===== src/rtl/wbu.sv =====
// wbu: write-back unit sitting between EXU/LSU and the 64-bit, 32-entry GPR file.
// Retires one instruction at a time. Loads issue one aligned doubleword read, then the
// addressed byte/half/word is extracted and sign- or zero-extended. The result is written
// to the register file in a single WB cycle, together with a commit pulse.
//
// Ports:
//   clk, rst            clock, synchronous active-high reset
//   in_*                retire handshake and payload from EXU (in_ready high only in IDLE)
//   mem_req_*           read request (address aligned down to 8 bytes)
//   mem_rsp_*           single-beat read response, honoured only in WAIT
//   we_o/waddr_o/wdata_o  register file write port, valid for the one WB cycle
//   commit_o/commit_pc_o  retire pulse and PC for trace logic
//   err_o               one-cycle pulse in WB for a misaligned or illegal load
module wbu (
   input  logic        clk,
   input  logic        rst,
   input  logic        in_valid,
   output logic        in_ready,
   input  logic [63:0] in_pc,
   input  logic [4:0]  in_rd,
   input  logic        in_rd_we,
   input  logic        in_is_load,
   input  logic [2:0]  in_ld_funct3,
   input  logic [63:0] in_result,
   output logic        mem_req_valid,
   input  logic        mem_req_ready,
   output logic [63:0] mem_req_addr,
   input  logic        mem_rsp_valid,
   input  logic [63:0] mem_rsp_data,
   output logic        we_o,
   output logic [4:0]  waddr_o,
   output logic [63:0] wdata_o,
   output logic        commit_o,
   output logic [63:0] commit_pc_o,
   output logic        err_o
);

   typedef enum logic [1:0] {StIdle, StReq, StWait, StWb} state_e;

   state_e      state_q, state_d;
   logic [63:0] pc_q, pc_d;
   logic [4:0]  rd_q, rd_d;
   logic        rd_we_q, rd_we_d;
   logic [2:0]  funct3_q, funct3_d;
   logic [63:0] result_q, result_d;
   logic        err_q, err_d;
   logic        we_q, we_d;
   logic [63:0] req_addr_q, req_addr_d;
   logic [4:0]  waddr_q, waddr_d;
   logic [63:0] wdata_q, wdata_d;
   logic [63:0] commit_pc_q, commit_pc_d;

   logic        ld_bad;
   logic [63:0] shifted;
   logic [63:0] ld_data;

   // Illegal funct3 or an access that crosses its natural alignment.
   always_comb begin
      ld_bad = (in_ld_funct3 == 3'b111);
      unique case (in_ld_funct3[1:0])
         2'b01:   ld_bad = ld_bad | in_result[0];
         2'b10:   ld_bad = ld_bad | (|in_result[1:0]);
         2'b11:   ld_bad = ld_bad | (|in_result[2:0]);
         default: ;
      endcase
   end

   // Shift the addressed bytes down to bit 0, then extend by load type.
   always_comb begin
      shifted = mem_rsp_data >> {result_q[2:0], 3'b000};
      unique case (funct3_q)
         3'b000:  ld_data = {{56{shifted[7]}}, shifted[7:0]};
         3'b001:  ld_data = {{48{shifted[15]}}, shifted[15:0]};
         3'b010:  ld_data = {{32{shifted[31]}}, shifted[31:0]};
         3'b100:  ld_data = {56'd0, shifted[7:0]};
         3'b101:  ld_data = {48'd0, shifted[15:0]};
         3'b110:  ld_data = {32'd0, shifted[31:0]};
         default: ld_data = shifted;
      endcase
   end

   always_comb begin
      state_d     = state_q;
      pc_d        = pc_q;
      rd_d        = rd_q;
      rd_we_d     = rd_we_q;
      funct3_d    = funct3_q;
      result_d    = result_q;
      err_d       = err_q;
      we_d        = we_q;
      req_addr_d  = req_addr_q;
      waddr_d     = waddr_q;
      wdata_d     = wdata_q;
      commit_pc_d = commit_pc_q;

      unique case (state_q)
         StIdle: begin
            if (in_valid) begin
               pc_d     = in_pc;
               rd_d     = in_rd;
               rd_we_d  = in_rd_we;
               funct3_d = in_ld_funct3;
               result_d = in_result;
               err_d    = in_is_load & ld_bad;
               if (in_is_load && !ld_bad) begin
                  state_d    = StReq;
                  req_addr_d = {in_result[63:3], 3'b000};
               end else begin
                  state_d = StWb;
               end
            end
         end
         StReq: begin
            // A response in this cycle is deliberately dropped.
            if (mem_req_ready) state_d = StWait;
         end
         StWait: begin
            if (mem_rsp_valid) begin
               result_d = ld_data;
               state_d  = StWb;
            end
         end
         StWb: begin
            state_d = StIdle;
         end
         default: state_d = StIdle;
      endcase

      // Write-port and trace registers only change on entry to WB so they hold otherwise.
      if (state_d == StWb) begin
         we_d        = rd_we_d && (rd_d != 5'd0) && !err_d;
         waddr_d     = rd_d;
         wdata_d     = result_d;
         commit_pc_d = pc_d;
      end
   end

   always_ff @(posedge clk) begin
      if (rst) begin
         state_q     <= StIdle;
         pc_q        <= '0;
         rd_q        <= '0;
         rd_we_q     <= 1'b0;
         funct3_q    <= '0;
         result_q    <= '0;
         err_q       <= 1'b0;
         we_q        <= 1'b0;
         req_addr_q  <= '0;
         waddr_q     <= '0;
         wdata_q     <= '0;
         commit_pc_q <= '0;
      end else begin
         state_q     <= state_d;
         pc_q        <= pc_d;
         rd_q        <= rd_d;
         rd_we_q     <= rd_we_d;
         funct3_q    <= funct3_d;
         result_q    <= result_d;
         err_q       <= err_d;
         we_q        <= we_d;
         req_addr_q  <= req_addr_d;
         waddr_q     <= waddr_d;
         wdata_q     <= wdata_d;
         commit_pc_q <= commit_pc_d;
      end
   end

   // Reset gates in_ready so EXU never handshakes while the unit is being cleared.
   assign in_ready      = (state_q == StIdle) && !rst;
   assign mem_req_valid = (state_q == StReq);
   assign mem_req_addr  = req_addr_q;
   assign commit_o      = (state_q == StWb);
   assign we_o          = (state_q == StWb) && we_q;
   assign err_o         = (state_q == StWb) && err_q;
   assign waddr_o       = waddr_q;
   assign wdata_o       = wdata_q;
   assign commit_pc_o   = commit_pc_q;

endmodule

===== config.mk =====
export PLATFORM = ihp-sg13g2
export DESIGN_NAME = wbu
export DESIGN_NICKNAME = d
export VERILOG_FILES = /design/src/rtl/wbu.sv
export SDC_FILE = /design/constraint.sdc
export NUM_CORES = 1
export LEC_CHECK = 0
export BUFFER_PORTS_ARGS = -buffer_cell sg13g2_buf_2
export CAP_MARGIN = 20
export CORE_ASPECT_RATIO = 1.2
export CORE_MARGIN = 20
export CORE_UTILIZATION = 55
export CTS_CLUSTER_SIZE = 7
export DETAILED_ROUTE_END_ITERATION = 8
export HOLD_SLACK_MARGIN = 0.15
export PLACE_DENSITY = 0.82
export SLEW_MARGIN = 20
export SYNTH_ARGS = -nofsm -noshare
export SYNTH_HDL_FRONTEND = slang
export SYNTH_SLANG_ARGS = --single-unit

===== constraint.sdc =====
create_clock -name clk -period 2.1 [get_ports clk]
set_input_delay 0.105 -clock clk [delete_from_list [all_inputs] [get_ports clk]]
set_output_delay 0.105 -clock clk [all_outputs]
set_load 0.01 [all_outputs]

==> results of run 1 <==
[timing repair]
action                     CTS  global route
gates resized for setup      0             0
hold buffers               155             0
setup endpoints to repair    0             0
hold endpoints to repair   281             0
[cells by family (layout without fill, tap and decap cells)]
logic type	after synthesis	count (layout)	synth area share, %
DFF	335	335	52.5
AOI/OAI and AO/OA	499	499	15.8
buffers and inverters	218	893	5.82
muxes	74	74	5.07
other	2	338	0.0464
and+or+nand+nor	848	848	20.7
[worst max path at each step]
stage	startpoint	to	depth (start not counted)
finish	result_q[0]	wdata_o[28]	10
global route	result_q[0]	wdata_o[28]	10
CTS	result_q[0]	wdata_o[28]	10
detailed placement	result_q[0]	wdata_o[28]	10
global placement	result_q[0]	wdata_o[27]	10
floorplan	result_q[0]	result_q[44]	11
[flip-flops by register name (all words and copies together) (netlist names)]
register / cells
rd_we_q: 1
waddr_o: 5
we_q: 1
state_q: 2
funct3_q: 3
wdata_o: 64
pc_q: 64
result_q: 64
rd_q: 5
commit_pc_o: 64
mem_req_addr: 61
err_q: 1
[worst max-delay path: cells and delay by family, from the launching register on]
kind                   cells  cell delay, ns
buffers and inverters      4            0.68
muxes                      2            0.49
AOI/OAI and AO/OA          3            0.41
DFF                        1            0.21
and+or+nand+nor            1            0.10
[metal layers]
metal,GRT usage [%],part of all wire [%]
Metal5,0.0583,0.26
Metal4,2.03,10
Metal3,23.7,42
Metal2,40.3,47
[cells in the mapped netlist, types with 6 or more instances]
| cell | n |
|---|---|
| nand2b_1 | 30 |
| a21o_1 | 30 |
| a21oi_1 | 194 |
| or2_1 | 10 |
| dfrbpq_1 | 335 |
| a22oi_1 | 79 |
| nor3_1 | 18 |
| nor2b_1 | 33 |
| nand3b_1 | 6 |
| mux4_1 | 12 |
| buf_1 | 119 |
| and2_1 | 26 |
| buf_2 | 47 |
| inv_1 | 41 |
| nand2_1 | 392 |
| a221oi_1 | 32 |
| mux2_1 | 61 |
| nand3_1 | 19 |
| o21ai_1 | 164 |
| nor2_1 | 305 |
[area by class of cell]
cell class	count	area, sq um	share of cell area [%]
sequential	335	16400	38.6
multi-input combinational	1421	13000	30.6
timing repair buffer	793	7970	18.8
tie	338	2450	5.78
clock buffer	57	2390	5.63
inverter	42	230	0.543
clock inverter	1	5.44	0.0128
[power by group through the flow]
| stage | Sequential, uW | Clock (uW) | Combinational, uW |
|---|---|---|---|
| after CTS | 9640 | 5530 | 2710 |
| after global placement | 9680 | 0 | 2440 |
| final | 9670 | 5580 | 2870 |
| after floorplan | 9710 | 0 | 1540 |
| after detailed placement | 9700 | 0 | 2510 |
| after global routing | 9700 | 5760 | 3090 |
[through the flow]
| stage | utilization (%) | hold WS, ns | cells | area [sq um] | setup WS, ns |
|---|---|---|---|---|---|
| CTS | 76.0 | 0.161 | 2987 | 42500 | 0.144 |
| global placement | 67.2 | 0.274 | 2774 | 37500 | 0.272 |
| detailed placement | 67.2 | 0.279 | 2774 | 37500 | 0.136 |
| global route | 76.0 | 0.175 | 2987 | 42500 | 0.0195 |
| floorplan | - | 0.211 | 2312 | 33700 | 0.500 |
| finish | 76.0 | 0.194 | 2987 | 42500 | 0.0856 |
==> metrics.md, run 1 <==
| Metric | Value |
|---|---|
| Most frequent cells in the layout | buf_2, nand2_1, dfrbpq_1, tiehi, nor2_1 |
| Fin crit period | 2.01 ns |
| Main flop type after synthesis | dfrbpq_1 |
| Setup tns final | 0 ns |
| Fillers | 2,271 |
| Die height | 301 um |
| Total GRT Usage | 16.0% |
| Pre-antenna DRT Iters | 5 |
| Combinational power share | 15.8% |
| Reg power frac | 53.4% |
| Antenna violations before repair | 0 |
| Routed WL | 97.5 mm |
| Die X | 258 um |
| Inserted Clock Buffers | 57 |
| DR vias/cell | 6.25 |
| RePlAce Congestion | 0.618 |
| Slew headroom | 77.9% |
| HP Class | input pin to register |
| Root buffer cell | buf_8 |
| Clock transition at the registers of the reported paths | 0.03 ns |
| Total power | 18,100 uW |
| IO Count | 409 |
| Final period utilization | 95.9% |
| CP Launch Type | register |
| Most common cell after layout, fill and taps aside | buf_2 |
| # setup viols final | 0 |
| Critical-path maximum fanout | 8 |
| Syn avg cell area | 15.8 sq um |
| FF-to-FF setup slack | 0.09 ns |
| First-pass GRT wire length | 141 mm |
| Fraction of layout cells with a size suffix above 1 | 16.3% |
| Hold Path Stages | 4 |
| Max Cap Violations | 0 |
| Worst Setup Path Type | register to register |
| Vias | 18.7k |
| Achievable Freq | 496 MHz |
| Metal3 wire len | 41.4 mm |
| H-tree Lvls | 3 |
| Largest net degree at the start of global routing | 9 |
| IO Port Bufs | 405 |
| Clock buffer depth | 3 |
| Fin nets | 3,195 |
| Net load switching power | 3900 uW |
| Mapped Area | 31,300 sq um |
| Tap cells | 0 |
| Layout Area Growth over Synthesis | 35.9% |
| CP Capture Type | register |
| Metal4 wire length | 9.91 mm |
| Wl on Metal2 | 45.9 mm |
| Sequential area share after synthesis | 52.5% |
| Clock Latency Late Sink | 0.33 ns |
| WP data arrival | 2.22 ns |
| DRC Markers | 0 |
| CP max-delay cell | mux4_1 |
| HPWL after DPL | 71.1 mm |
| DRT iter0 DRCs | 1,862 |
| Site row count | 68 |
| Die area | 77,600 sq um |
| Main area contributors after synthesis | dfrbpq_1, nand2_1, nor2_1 |
| Routed Antenna Nets | 0 |
| Reg2Reg Depth | 10 |
| Global route total overflow | 0 |
| CTS tree | done |
| CP Cell Sequence | buf_2 > mux2_1 > mux4_1 > a221oi_1 > buf_2 > buf_1 > buf_1 > a21oi_1 > nor2_1 > o21ai_1 |
| Vias in the first global route | 17.8k |
| Yosys warnings | 1 |
| Unrepaired setup endpoints after global routing | no |
| Worst R2R End | wdata_o[28] |
| Switching share of total power | 21.5% |
| Number of synthesized register bits | 335 |
| Post-synth top area share | 52.5% |
| Lkg Pwr | 1.17 uW |
| Post-CTS Setup Inserts | 0 |
| Core area | 55,900 sq um |
| Max incr delay on CP | 0.26 ns |
| Final Hold Vio Count | 0 |
| Netlist cell types | 30 |
| Final max-slew violation count | 0 |
| DR WL/cell | 32.6 um |
| Synthesized instance count | 1,976 |
| Skew final | 0.0154 ns |
| RR Startpoint | result_q[0] |
| Max-fanout violation count | 0 |
| Slew @ Worst Pin | 0.555 ns |
| Post-synth top area cell | dfrbpq_1 |
| Worst Hold Launch | in_result[0] |
| WHS Endpoint | result_q[0] |
| Worst Path Required | 2.31 ns |
| Total power divided by cell area | 426 nW/um^2 |
| Diode count | 0 |
| CTS sink cnt | 335 |
| Clock power frac | 30.8% |
| Initial core utilization | 55.9% |
| VDD IR-drop max | 7290 uV |
| Cell Int Power | 14,200 uW |
| Status | complete, no violations |
Note: power is estimated with default switching activity, not from simulation.
==> run 2: changes to the inputs <==
CTS_CLUSTER_SIZE = 6   (was 7)
RECOVER_POWER = 50   (was default)
==> metrics.md, run 2 (synthesis results as in run 1) <==
| Metric | Value |
|---|---|
| Worst Path Required | 2.32 ns (about the same) |
| Clock transition at the registers of the reported paths | 0.03 ns (about the same) |
| Vias | 18.7k (+0.35%) |
| First-pass GRT wire length | 143 mm (+1.4%) |
| CP max-delay cell | mux4_1 |
| CP Cell Sequence | buf_2 > mux2_1 > mux4_1 > a221oi_1 > buf_2 > buf_1 > buf_1 > a21oi_1 > nor2_1 > o21ai_1 |
| Max Cap Violations | 0 (unchanged) |
| Lkg Pwr | 1.16 uW (-1.1%) |
| Reg2Reg Depth | 10 (unchanged) |
| Clock buffer depth | 3 (unchanged) |
| Area of the multi-input gates | 13,000 sq um (unchanged) |
| Clock power frac | 33.3% (+2.5 points) |
| # setup viols final | 0 (unchanged) |
| Layout Area Growth over Synthesis | 35.9% (about the same) |
| Most frequent cells in the layout | buf_1, nand2_1, dfrbpq_1, tiehi, nor2_1 |
| Worst R2R End | wdata_o[28] |
| Reg power frac | 51.7% (-1.7 points) |
| Routed Antenna Nets | 0 (unchanged) |
| VDD IR-drop max | 16,800 uV (+130%) |
| Net load switching power | 4030 uW (+3.4%) |
| Slew headroom | 77.6% (-0.26 points) |
| Fraction of layout cells with a size suffix above 1 | 9.78% (-6.5 points) |
| Unrepaired setup endpoints after global routing | no |
| Final period utilization | 97.2% (+1.3 points) |
| HPWL after DPL | 71.1 mm (unchanged) |
| Routed WL | 98.8 mm (+1.3%) |
| FF-to-FF setup slack | 0.06 ns (-0.03 ns) |
| Final max-slew violation count | 0 (unchanged) |
| Largest net degree at the start of global routing | 9 (unchanged) |
| Die height | 301 um (unchanged) |
| CTS tree | done |
| Total power divided by cell area | 441 nW/um^2 (+3.4%) |
| Fillers | 2,348 (+3.4%) |
| DR WL/cell | 33.0 um (+1.0%) |
| Core area | 55,900 sq um (unchanged) |
| Most common cell after layout, fill and taps aside | buf_1 |
| Combinational power share | 15.0% (-0.8 points) |
| IO Count | 409 (unchanged) |
| Post-CTS Setup Inserts | 0 (unchanged) |
| DRT iter0 DRCs | 1,740 (-6.6%) |
| Initial core utilization | 55.9% (unchanged) |
| Achievable Freq | 490 MHz (-1.3%) |
| Worst Setup Path Type | register to register |
| WHS Endpoint | result_q[2] |
| Inserted Clock Buffers | 65 (+14%) |
| Setup tns final | 0 ns (unchanged) |
| Critical-path maximum fanout | 8 (unchanged) |
| Slew @ Worst Pin | 0.562 ns (+0.00649 ns) |
| Site row count | 68 (unchanged) |
| Max incr delay on CP | 0.26 ns (about the same) |
| CP startpoint | result_q[0] |
| Diode count | 0 (unchanged) |
| Status | complete, no violations |
| Global route total overflow | 0 (unchanged) |
| Cell Int Power | 14,700 uW (+3.3%) |
| Root buffer cell | buf_8 |
| Worst Hold Launch | mem_rsp_valid |
| Max-fanout violation count | 0 (unchanged) |
| CTS sink cnt | 335 (unchanged) |
| WHS | 0.212 ns (+0.0174 ns) |
| Total GRT Usage | 16.3% (+0.23 points) |
| DR vias/cell | 6.25 (about the same) |
| Clock Latency Late Sink | 0.35 ns (+0.02 ns) |
| IO Port Bufs | 405 (unchanged) |
| Fin crit period | 2.04 ns (+0.0273 ns) |
| RePlAce Congestion | 0.618 (unchanged) |
| Switching share of total power | 21.6% (about the same) |
| Skew final | 0.0182 ns (+0.00276 ns) |
| Hold Path Stages | 5 (+1) |
| Tap cells | 0 (unchanged) |
| RR Startpoint | result_q[0] |
| Final Hold Vio Count | 0 (unchanged) |
| Register area | 16,400 sq um (unchanged) |
| DRC Markers | 0 (unchanged) |
| Die area | 77,600 sq um (unchanged) |
| HP Class | input pin to register |
| H-tree Lvls | 3 (unchanged) |
| Pre-antenna DRT Iters | 5 (unchanged) |
| Vias in the first global route | 17.9k (+0.84%) |
| Die X | 258 um (unchanged) |
| WP data arrival | 2.27 ns (+0.05 ns) |
| Fin nets | 3,203 (+0.25%) |
| CP Launch Type | register |
| CP Capture Type | register |
| Antenna violations before repair | 0 (unchanged) |
## run 2: cell types whose count changed in the layout (fill, tap and decap cells not counted), sizes merged
cell and change:
buf +8
## run 2: through the flow
stage	utilization [%]	power [uW]	cell area [sq um]	instances	worst slack [ns]
after CTS	76.6	18500	42800	2995	0.138
after global placement	67.2	12100	37500	2774	0.272
after floorplan	-	11200	33700	2312	0.500
after global routing	76.0	19200	42500	2995	0.0100
after detailed placement	67.2	12200	37500	2774	0.136
final	76.0	18700	42500	2995	0.0584
## run 2: cell type report
cell class                 instances  share of cell area, %
inverter                          42                  0.543
multi-input combinational       1421                   30.6
timing repair buffer             793                   17.9
clock buffer                      65                   6.48
sequential                       335                   38.6
clock inverter                     1                 0.0128
tie                              338                   5.78
## run 2: layer usage
| metal | GRT usage, % | routed length, um |
|---|---|---|
| Metal2 | 40.5 | 46900 |
| Metal3 | 24.1 | 41800 |
| Metal4 | 2.39 | 9790 |
| Metal5 | 0.0538 | 203 |
## run 2: power by group through the flow
| stage | clock [uW] | combinational, uW | sequential [uW] |
|---|---|---|---|
| 6_report | 6240 | 2810 | 9670 |
| 3_5_place_dp | 0 | 2510 | 9700 |
| 5_1_grt | 6440 | 3020 | 9700 |
| 3_3_place_gp | 0 | 2440 | 9680 |
| 4_1_cts | 6180 | 2720 | 9640 |
| 2_1_floorplan | 0 | 1540 | 9710 |
## run 2: timing repair
item                      4_1_cts  5_1_grt
hold buffers                  155        0
resized for setup               0        0
hold endpoints to repair      288        0
## run 2: worst max-delay path by stage
stage               slack (ns)  depth (start not counted)            to
floorplan                 0.50                         11  result_q[44]
global placement          0.27                         10   wdata_o[27]
detailed placement        0.14                         10   wdata_o[28]
CTS                       0.14                         10   wdata_o[28]
global route              0.01                         10   wdata_o[28]
finish                    0.06                         10   wdata_o[28]
## run 2: worst max-delay path: cells and delay by family (launching register included)
family                 cells  cell delay, ns
multiplexers               2            0.49
AND/OR/NAND/NOR            1            0.10
buffers and inverters      4            0.69
flip-flops                 1            0.21
AO/OA/AOI/OAI              3            0.42
==> run 3: changes to the inputs <==
clock period = 1.99 ns   (was 2.1 ns; I/O delays follow)
==> metrics.md, run 3 (synthesis results as in run 1) <==
| Metric | Value |
|---|---|
| Status | complete, no violations |
| IO Port Bufs | 405 (unchanged) |
| Inserted Clock Buffers | 65 (unchanged) |
| Max-fanout violation count | 0 (unchanged) |
| IO Count | 409 (unchanged) |
| Metal4 wire length | 10.4 mm (+6.5%) |
| Critical-path maximum fanout | 8 (unchanged) |
| HP Class | input pin to register |
| Routed Antenna Nets | 0 (unchanged) |
| CP Capture Type | register |
| Max incr delay on CP | 0.23 ns (-0.03 ns) |
| Pre-antenna DRT Iters | 5 (unchanged) |
| Area of the multi-input gates | 13,000 sq um (about the same) |
| DRT iter0 DRCs | 1,799 (+3.4%) |
| Site row count | 68 (unchanged) |
| Diode count | 0 (unchanged) |
| Most common cell after layout, fill and taps aside | buf_1 |
| Slew headroom | 79.6% (+2.0 points) |
| Max Cap Violations | 0 (unchanged) |
| RePlAce Congestion | 0.611 (-1.2%) |
| Tap cells | 0 (unchanged) |
| Routed WL | 99.8 mm (+1.1%) |
| Lkg Pwr | 1.16 uW (about the same) |
| Clock transition at the registers of the reported paths | 0.03 ns (about the same) |
| Fin crit period | 1.92 ns (-0.123 ns) |
| Fin cells | 2,996 (+0.033%) |
| Fin nets | 3,204 (+0.031%) |
| Worst Setup Path Type | register to register |
| Skew final | 0.0151 ns (-0.00314 ns) |
| Final max-slew violation count | 0 (unchanged) |
| DR WL/cell | 33.3 um (+1.0%) |
| First-pass GRT wire length | 145 mm (+1.1%) |
| Root buffer cell | buf_8 |
| Register area | 16,400 sq um (unchanged) |
| Total GRT Usage | 16.5% (+0.19 points) |
| Clock buffer depth | 3 (unchanged) |
| Setup ws final | 0.0718 ns (+0.0134 ns) |
| Dpl ws | 0.110 ns (-0.0263 ns) |
| Vias in the first global route | 18.2k (+1.5%) |
| Achievable Freq | 521 MHz (+6.4%) |
| Final Hold Vio Count | 0 (unchanged) |
| CP delay by family, top | buffers and inverters |
| Layout Area Growth over Synthesis | 36.1% |
| Fillers | 2,319 (-1.2%) |
| Core area | 55,900 sq um (unchanged) |
| WP data arrival | 2.12 ns (-0.15 ns) |
| H-tree Lvls | 3 (unchanged) |
| Wl on Metal2 | 47.6 mm (+1.4%) |
| Largest net degree at the start of global routing | 9 (unchanged) |
| Clock Latency Late Sink | 0.35 ns (about the same) |
| Metal3 wire len | 41.5 mm (-0.76%) |
| Die height | 301 um (unchanged) |
| Initial core utilization | 55.9% (unchanged) |
| Inst Count DP | 2,775 (+0.036%) |
| Slew @ Worst Pin | 0.513 ns (-0.0490 ns) |
| CP max-delay cell | dfrbpq_1 |
| CP Launch Type | register |
| VDD IR-drop max | 22,900 uV (+36%) |
| Total power divided by cell area | 465 nW/um^2 (+5.4%) |
| Worst Path Required | 2.19 ns (-0.13 ns) |
| Final period utilization | 96.4% (-0.83 points) |
| HPWL after DPL | 71.1 mm (about the same) |
| Global route total overflow | 0 (unchanged) |
| Vias | 19.0k (+1.7%) |
| Buf/Inv on CP | 3 (-1) |
| CTS tree | done |
| DR vias/cell | 6.35 (+1.7%) |
| Die X | 258 um (unchanged) |
| DRC Markers | 0 (unchanged) |
| Antenna violations before repair | 0 (unchanged) |
| Most frequent cells in the layout | buf_1, nand2_1, dfrbpq_1, tiehi, nor2_1 |
| Final Core Density | 76.1% (+0.15 points) |
| Post-DP Area | 37,600 sq um (+0.27%) |
| Crit-path most repeated cell | buf_2 |
| Final non-filler cell area | 42,600 sq um (+0.20%) |
| Die area | 77,600 sq um (unchanged) |
| CP Cell Sequence | buf_2 > mux2_1 > mux4_1 > a221oi_1 > buf_2 > buf_1 > a21oi_1 > nor2_1 > o21ai_1 |
| Fraction of layout cells with a size suffix above 1 | 10.1% (+0.30 points) |
| # setup viols final | 0 (unchanged) |
| CTS sink cnt | 335 (unchanged) |
[run 3: per-layer routing]
metal / part of all wire (%) / track usage, % / up-vias
Metal1: - / - / 8630
Metal2: 48 / 41.4 / 8970
Metal5: 0.29 / 0.0359 / -
Metal4: 10 / 2.73 / 51
Metal3: 42 / 23.8 / 1388
[run 3: repair_timing]
action | CTS | global route
hold endpoints to repair | 301 | 0
setup buffers | 0 | 0
gates resized for setup | 0 | 5
setup endpoints to repair | 0 | 13
hold buffers | 155 | 0
[run 3: final timing paths]
| kind | start | endpoint | slack, ns | cells past startpoint |
|---|---|---|---|---|
| max | result_q[0] | wdata_o[26] | 0.07 | 9 |
| min | mem_rsp_valid | result_q[2] | 0.22 | 5 |
| max reg2reg | result_q[0] | wdata_o[26] | 0.07 | 9 |
| min reg2reg | wdata_o[34] | wdata_o[34] | 0.28 | 2 |
[run 3: layout make-up]
| type | count | share of cell area, % |
|---|---|---|
| sequential | 335 | 38.6 |
| timing repair buffer | 794 | 18.0 |
| clock inverter | 1 | 0.0128 |
| tie | 338 | 5.76 |
| inverter | 42 | 0.542 |
| clock buffer | 65 | 6.47 |
| multi-input combinational | 1421 | 30.6 |
[run 3: tightest hold or removal path: stages]
cell	delay (ns)
buf_2	0.13
nand3_1	0.07
a21oi_1	0.06
a221oi_1	0.12
nor2_1	0.05
[run 3: power by group]
part           internal (uW)  switching (uW)  total [uW]
clock                   4390            2200        6580
combinational           1170            1820        2990
sequential              9950             255       10200
total                  15500            4270       19800
[run 3: through the flow]
stage | hold WS (ns) | power (uW) | setup TNS [ns]
detailed placement | 0.275 | 12900 | 0
global placement | 0.273 | 12800 | 0
finish | 0.223 | 19800 | 0
floorplan | 0.205 | 11900 | 0
CTS | 0.195 | 19600 | 0
global route | 0.228 | 20300 | -0.0335
